===== src/rtl/game_scene_renderer.sv =====
// Table-driven outlined-rectangle renderer for the 96x64 RGB565 OLED.
// Double-buffered rectangle table, commit on frame boundary, 2-cycle pixel pipeline.

module game_scene_renderer_lane #(
  parameter int XW        = 7,
  parameter int YW        = 6,
  parameter int OUTLINE_W = 2
) (
  input  logic          clk,
  input  logic          rst_n,
  input  logic          ld,
  input  logic [XW-1:0] x,
  input  logic [YW-1:0] y,
  input  logic [XW-1:0] x0,
  input  logic [XW-1:0] x1,
  input  logic [YW-1:0] y0,
  input  logic [YW-1:0] y1,
  input  logic [15:0]   fill,
  input  logic [15:0]   edge_col,
  input  logic          en,
  input  logic          blink,
  input  logic          blink_phase,
  output logic          hit_q,
  output logic [15:0]   col_q
);
  localparam logic [XW-1:0] OW_X = XW'(OUTLINE_W);
  localparam logic [YW-1:0] OW_Y = YW'(OUTLINE_W);

  logic          live, hit, on_edge;
  logic [XW-1:0] dx0, dx1;
  logic [YW-1:0] dy0, dy1;

  assign live = en && (x0 <= x1) && (y0 <= y1) && !(blink && blink_phase);
  assign hit  = live && (x >= x0) && (x <= x1) && (y >= y0) && (y <= y1);

  // Only consulted when hit is set, so the subtractions cannot wrap.
  assign dx0 = x - x0;
  assign dx1 = x1 - x;
  assign dy0 = y - y0;
  assign dy1 = y1 - y;
  assign on_edge = (dx0 < OW_X) || (dx1 < OW_X) || (dy0 < OW_Y) || (dy1 < OW_Y);

  // Colour is latched with the hit so a table swap cannot tear an in-flight pixel.
  always_ff @(posedge clk) begin
    if (!rst_n) begin
      hit_q <= 1'b0;
      col_q <= '0;
    end else if (ld) begin
      hit_q <= hit;
      col_q <= on_edge ? edge_col : fill;
    end
  end
endmodule

module game_scene_renderer #(
  parameter int          XW          = 7,
  parameter int          YW          = 6,
  parameter int          WIDTH       = 96,
  parameter int          HEIGHT      = 64,
  parameter int          NUM_RECTS   = 8,
  parameter int          OUTLINE_W   = 2,
  parameter logic [15:0] BG_COLOR    = 16'hFFFF,
  parameter int          BLINK_SHIFT = 4,
  localparam int         IW          = $clog2(NUM_RECTS)
) (
  input  logic          clk,
  input  logic          rst_n,
  input  logic          frame_begin,
  input  logic          wr_valid,
  output logic          wr_ready,
  input  logic [IW-1:0] wr_idx,
  input  logic [XW-1:0] wr_x0,
  input  logic [XW-1:0] wr_x1,
  input  logic [YW-1:0] wr_y0,
  input  logic [YW-1:0] wr_y1,
  input  logic [15:0]   wr_fill,
  input  logic [15:0]   wr_edge,
  input  logic          wr_en,
  input  logic          wr_blink,
  input  logic          commit,
  output logic          commit_pending,
  input  logic          pix_valid,
  input  logic [XW-1:0] x,
  input  logic [YW-1:0] y,
  output logic [15:0]   oled_data,
  output logic          pix_out_valid
);
  localparam int          STAGES  = 2;
  localparam logic [XW:0] W_LIM   = (XW+1)'(WIDTH);
  localparam logic [YW:0] H_LIM   = (YW+1)'(HEIGHT);
  localparam logic [IW:0] IDX_LIM = (IW+1)'(NUM_RECTS);

  typedef struct packed {
    logic [XW-1:0] x0;
    logic [XW-1:0] x1;
    logic [YW-1:0] y0;
    logic [YW-1:0] y1;
    logic [15:0]   fill;
    logic [15:0]   edge_col;
    logic          en;
    logic          blink;
  } rect_t;

  typedef enum logic {S_IDLE, S_PEND} state_t;

  state_t                          state;
  rect_t [NUM_RECTS-1:0]           shadow, active, shadow_nxt;
  rect_t                           wr_ent;
  logic  [BLINK_SHIFT-1:0]         frm_cnt;
  logic                            blink_phase;
  logic  [STAGES:0]                vld_pipe;
  logic                            onscr_q;
  logic  [NUM_RECTS-1:0]           hit_q;
  logic  [NUM_RECTS-1:0][15:0]     col_q;
  logic  [15:0]                    sel;

  assign wr_ent      = {wr_x0, wr_x1, wr_y0, wr_y1, wr_fill, wr_edge, wr_en, wr_blink};
  assign blink_phase = frm_cnt[BLINK_SHIFT-1];

  // Shadow with this cycle's write merged in, so a same-cycle commit+copy sees it.
  always_comb begin
    shadow_nxt = shadow;
    if (wr_valid && wr_ready && ({1'b0, wr_idx} < IDX_LIM))
      shadow_nxt[wr_idx] = wr_ent;
  end

  always_ff @(posedge clk) begin
    if (!rst_n) begin
      state          <= S_IDLE;
      wr_ready       <= 1'b1;
      commit_pending <= 1'b0;
      shadow         <= '0;
      active         <= '0;
      frm_cnt        <= '0;
    end else begin
      shadow <= shadow_nxt;
      if (frame_begin) frm_cnt <= frm_cnt + 1'b1;
      case (state)
        S_IDLE: begin
          if (commit && frame_begin) begin
            active <= shadow_nxt;
          end else if (commit) begin
            state          <= S_PEND;
            wr_ready       <= 1'b0;
            commit_pending <= 1'b1;
          end
        end
        S_PEND: begin
          if (frame_begin) begin
            active         <= shadow_nxt;
            state          <= S_IDLE;
            wr_ready       <= 1'b1;
            commit_pending <= 1'b0;
          end
        end
        default: state <= S_IDLE;
      endcase
    end
  end

  // Stage 1: per-entry hit and colour, screen bounds.
  for (genvar i = 0; i < NUM_RECTS; i++) begin : gen_lane
    game_scene_renderer_lane #(.XW(XW), .YW(YW), .OUTLINE_W(OUTLINE_W)) u_lane (
      .clk        (clk),
      .rst_n      (rst_n),
      .ld         (pix_valid),
      .x          (x),
      .y          (y),
      .x0         (active[i].x0),
      .x1         (active[i].x1),
      .y0         (active[i].y0),
      .y1         (active[i].y1),
      .fill       (active[i].fill),
      .edge_col   (active[i].edge_col),
      .en         (active[i].en),
      .blink      (active[i].blink),
      .blink_phase(blink_phase),
      .hit_q      (hit_q[i]),
      .col_q      (col_q[i])
    );
  end

  assign vld_pipe[0] = pix_valid;

  always_ff @(posedge clk) begin
    if (!rst_n) begin
      vld_pipe[STAGES:1] <= '0;
      onscr_q            <= 1'b0;
    end else begin
      vld_pipe[STAGES:1] <= vld_pipe[STAGES-1:0];
      if (pix_valid) onscr_q <= ({1'b0, x} < W_LIM) && ({1'b0, y} < H_LIM);
    end
  end

  // Stage 2: ascending scan so the highest live index wins.
  always_comb begin
    sel = BG_COLOR;
    if (onscr_q)
      for (int i = 0; i < NUM_RECTS; i++)
        if (hit_q[i]) sel = col_q[i];
  end

  always_ff @(posedge clk) begin
    if (!rst_n) oled_data <= '0;
    else if (vld_pipe[1]) oled_data <= sel;
  end

  assign pix_out_valid = vld_pipe[STAGES];
endmodule


===== config.mk =====
export PLATFORM = asap7
export DESIGN_NAME = game_scene_renderer
export DESIGN_NICKNAME = d
export VERILOG_FILES = /design/src/rtl/game_scene_renderer.sv
export SDC_FILE = /design/constraint.sdc
export NUM_CORES = 2
export LEC_CHECK = 0
export BUFFER_PORTS_ARGS = -buffer_cell BUFx2_ASAP7_75t_R
export CORE_AREA = 1 1 37.1 37.3
export CORNER = WC
export CTS_CLUSTER_SIZE = 16
export DETAILED_ROUTE_END_ITERATION = 8
export DIE_AREA = 0 0 38.1 38.3
export GPL_TIMING_DRIVEN = 0
export MAX_ROUTING_LAYER = M5
export PLACE_DENSITY_LB_ADDON = 0.3
export SLEW_MARGIN = 20
export SYNTH_ARGS = -nofsm -noshare
export SYNTH_HDL_FRONTEND = slang
export SYNTH_SLANG_ARGS = --single-unit

===== constraint.sdc =====
# times in ps, capacitances in fF
create_clock -name clk -period 2390 [get_ports clk]
set_clock_uncertainty 10 [all_clocks]
set_input_delay 239 -clock clk [delete_from_list [all_inputs] [get_ports clk]]
set_output_delay 239 -clock clk [all_outputs]
set_load 0.5 [all_outputs]

==> results.txt <==
----------------------------------------------------
[Run status]
  Result of the run ... finished, final reports clean

[Power and ir drop]
  Leakage ... roughly 12,000 nW
  Total Power ... 1.04 mW
  Highest ir drop seen on vdd ... ~650 uV
  Power density cells ... approximately 1200 nW/um2

[STA]
  Achievable frequency ... between 700 and 800 MHz
  Slew Limit Headroom ... 22.5%
  Final count of negative-setup-slack endpoints ... 0
  Final Max Tran Viols ... 0
  Min Clock Period, post-route ... between 1000 and 1500 ps
  RSZ-0062 raised after global routing ... false
  Worst slew pin tran ... between 200 and 250 ps
  Setup TNS ... 0 ps
  Tcrit/Tclk final ... between 50% and 60%
  Count of endpoints failing hold in the final timing report ... 0

[Die]
  Total number of placement rows ... 134
  Full die area ... roughly 1500 um2
  Die W ... approximately 38 um
  Core outline area ... 1310 um2
  Initial standard-cell utilization of the core ... 64.5%
  IO Pins ... just over 100
  Vert. Die Dim ... 38.3 um

[Global route]
  Global-route congestion overflow total ... 0
  First-pass GRT wire length ... between 30,000 and 40,000 um
  Most used routing layer in global routing ... M2
  M2 GRT Util ... 41.2%
  Vias in the first global route ... roughly 52,000
  Maximum number of pins on one net before global-route repair ... 17
  GR M3 Demand/Resource ... about two fifths
  Grt M4 use ... 3.92%
  GR Util All Layers ... a little under a quarter

[Critical path]
  Number of cell instances on the worst register-to-register path ... 15
  Worst path cell trace ... BUFx2 > BUFx2 > BUFx2 > INVx2 > FAx1 > MAJx2 > MAJx2 > FAx1 > XOR2x2 > XNOR2x2 > OR5x1 > AOI21x1 > AO31x2 > AOI221x1 > BUFx3 > NAND2x1 > AO32x1 > BUFx2
  Reg-to-Reg End ... gen_lane[5].u_lane.col_q[13]$_SDFFE_PN0P_
  Path type of the worst setup path ... primary input to flop
  Reg-to-reg startpoint ... active[354]$_SDFFE_PN0P_
  Element type at the critical path end ... flop
  Startpoint kind of the worst setup timing path ... primary input
  Required arrival time at the worst endpoint ... 2515 ps
  Reg2reg setup slack ... around 1500 ps
  Slowest cell on the critical path ... INVx2_ASAP7_75t_R
  Most frequent cell on the critical path ... BUFx2_ASAP7_75t_R
  Data arrival at the endpoint of the critical path ... 1385 ps
  Biggest cell delay along the critical path ... approximately 96 ps
  Critical-path maximum fanout ... 10

[Clocking]
  Number of levels in the clock H-tree ... 3
  CTS Hold Bufs ... 0
  Buffer type at the clock tree root ... BUFx8_ASAP7_75t_R
  Clock latency reported for the late side of the worst-skew pair ... about 170 ps
  Clock slew at the register clock pins of the worst setup and hold paths ... 22 ps
  # Post-CTS Setup Buffers ... 0
  Post-CTS Resized ... 0
  Clock buffers created by TritonCTS ... 80
  Clock tree from TritonCTS ... done
  Sink count of the clock tree ... 1,122
  Deepest clock path buffer count ... 3

[Synthesis]
  Synth top cells by count ... 1,122 x DFFHQNx1_ASAP7_75t_R, 984 x BUFx2_ASAP7_75t_R, 746 x NAND2x1_ASAP7_75t_R
  Flip-flop cell with the highest count after synthesis ... DFFHQNx1_ASAP7_75t_R
  Area contributors post-synth ... DFFHQNx1_ASAP7_75t_R 39%, BUFx2_ASAP7_75t_R 8.5%, NAND2x1_ASAP7_75t_R 7.8%, OA211x2_ASAP7_75t_R 7.4%, AND2x2_ASAP7_75t_R 5.5%
  Synthesized instance count ... roughly 6,500
  Synth Net Count ... approximately 6,700
  Post-synthesis average cell area ... 0.129 um2
  Library cells used by synthesis ... 43
  Share of the yosys chip area belonging to registers ... 38.9%
  Cell accounting for the most synthesized area ... DFFHQNx1_ASAP7_75t_R
  Synth warnings ... 1
  Yosys top cell area share ... roughly 39%
  Combined area of all synthesized cells ... ~840 um2
  Async set or reset register ratio after synthesis ... 0%
  Cell with the most instances after synthesis ... DFFHQNx1_ASAP7_75t_R
  Synthesis-stage register bit count ... ~1,100

[Run]
  Count of max-cap constraint violations ... 0

[Finish]
  P&R area growth vs syn ... 5.33%
  Multi-input gate area in the final layout ... around 420 um2
  Ratio of cells with drive above 1 in the final layout ... between 40% and 50%
  Total area of sequential cells ... ~330 um2
  Final net count ... about 6,900
  Final-layout fill cell count ... between 6,000 and 7,000
  Antenna diode instance count ... 0

[Placement]
  Buffers on Ports ... 96
  Dpl hpwl ... 16,900 um
  GPL Wtd Cong ... between 0.7 and 0.8

[Detailed routing]
  Remaining routing DRC violations ... 0
  Count of TritonRoute iterations in the first routing pass ... 5
  Post-detailed-routing wire length ... around 23,000 um
  Iteration-0 DRC Markers ... ~1,600
  Count of vias placed by the detailed router ... 59,662
  Routed wire length per instance ... ~3.2 um
  Detail Route Antenna Nets ... 0
  Vias/cell ... 8.44

[Min path]
  End point of the most critical hold path ... oled_data[2]$_SDFFE_PN0P_
  Min-Delay Path Class ... flop to flop
  Start point of the worst hold path ... gen_lane[6].u_lane.col_q[2]$_SDFFE_PN0P_
  Number of cells traversed by the worst hold path ... 2

----------------------------------------------------
-- registers in the layout (all words and copies together) (netlist names) --
signal,count
gen_lane.u_lane.col_q,128
gen_lane.u_lane.hit_q,8
oled_data,16
frm_cnt,4
commit_pending,1
onscr_q,1
shadow,480
pix_out_valid,1
wr_ready,1
active,480
state,1
vld_pipe,1
-- cells in the final DEF, fill, tap and decap left out, drive strengths merged, types with 86 or more instances in the layout --
| cell | Yosys | final |
|---|---|---|
| INV | 417 | 418 |
| OA21 | 87 | 87 |
| NOR2 | 520 | 520 |
| OR2 | 86 | 86 |
| BUF | 1034 | 1218 |
| AO32 | 89 | 89 |
| OA211 | 536 | 536 |
| AO221 | 107 | 107 |
| NAND2 | 746 | 746 |
| AO21 | 455 | 455 |
| XNOR2 | 199 | 199 |
| MAJ | 138 | 138 |
| DFFHQN | 1122 | 1122 |
| AND2 | 531 | 531 |
-- metal layers --
layer	wire (um)	up-vias	part of all wire, %
M5	941	0	4.1
M7	0	-	0
M1	-	21386	-
M3	11400	4839	50
M2	7300	32891	32
M4	3190	546	14
M6	0	0	0
-- final cells by class --
type	instances	area share, %
well taps	336	1.11
multi-input cells	3973	47.3
flip-flops and latches	1122	36.9
plain buffers	1034	8.64
repair buffers	100	0.829
clock buffers	84	2.81
clock inverters	7	0.313
inverters	417	2.06
-- cell families after synthesis --
family / share of synthesized area [%]
flip-flops: 38.9
adder cells (fa/ha/maj): 3.71
XOR/XNOR: 4.62
AND/OR/NAND/NOR: 21.8
AO/OA/AOI/OAI: 19.7
buffers and inverters: 11.3
-- stage by stage --
stage | std cells | util, % | setup slack, ps | hold WS (ps) | instance area (um2)
final | 7073 | 67.9 | 1130 | 88.3 | 886
after global routing | 7073 | 67.9 | 1136 | 91.7 | 886
after CTS | 7073 | 67.9 | 1172 | 87.2 | 886
after detailed placement | 6982 | 65.8 | 1004 | 86.2 | 859
after global placement | 6978 | 65.8 | 942 | 86.5 | 858
after floorplan | 6546 | - | 1224 | 76.1 | 841
-- report_power, final --
part / switching (mW) / internal, mW
Sequential: 0.0219 / 0.471
Combinational: 0.0990 / 0.101
Clock: 0.159 / 0.178
Total: 0.280 / 0.750
-- worst max-delay path: cells and delay by family --
family	cells	cell delay [ps]
AOI/OAI and AO/OA	4	236
xor gates and xnor gates	2	117
adders and majority gates	4	201
buffers and inverters	6	459
and+or+nand+nor	2	107
-- how the worst max path moves through the flow --
stage          startpoint                                   endpoint  slack (ps)  cells after the start
6_report             x[1]  gen_lane[5].u_lane.col_q[13]$_SDFFE_PN0P_        1130                     18
5_1_grt              x[1]  gen_lane[5].u_lane.col_q[14]$_SDFFE_PN0P_        1136                     18
4_1_cts              x[1]  gen_lane[5].u_lane.col_q[13]$_SDFFE_PN0P_        1172                     18
3_5_place_dp         x[1]  gen_lane[5].u_lane.col_q[13]$_SDFFE_PN0P_        1004                     18
3_3_place_gp         x[1]  gen_lane[5].u_lane.col_q[14]$_SDFFE_PN0P_         942                     18
2_1_floorplan        x[1]  gen_lane[5].u_lane.col_q[10]$_SDFFE_PN0P_        1224                     17
Power figures use the tool's default switching activity.
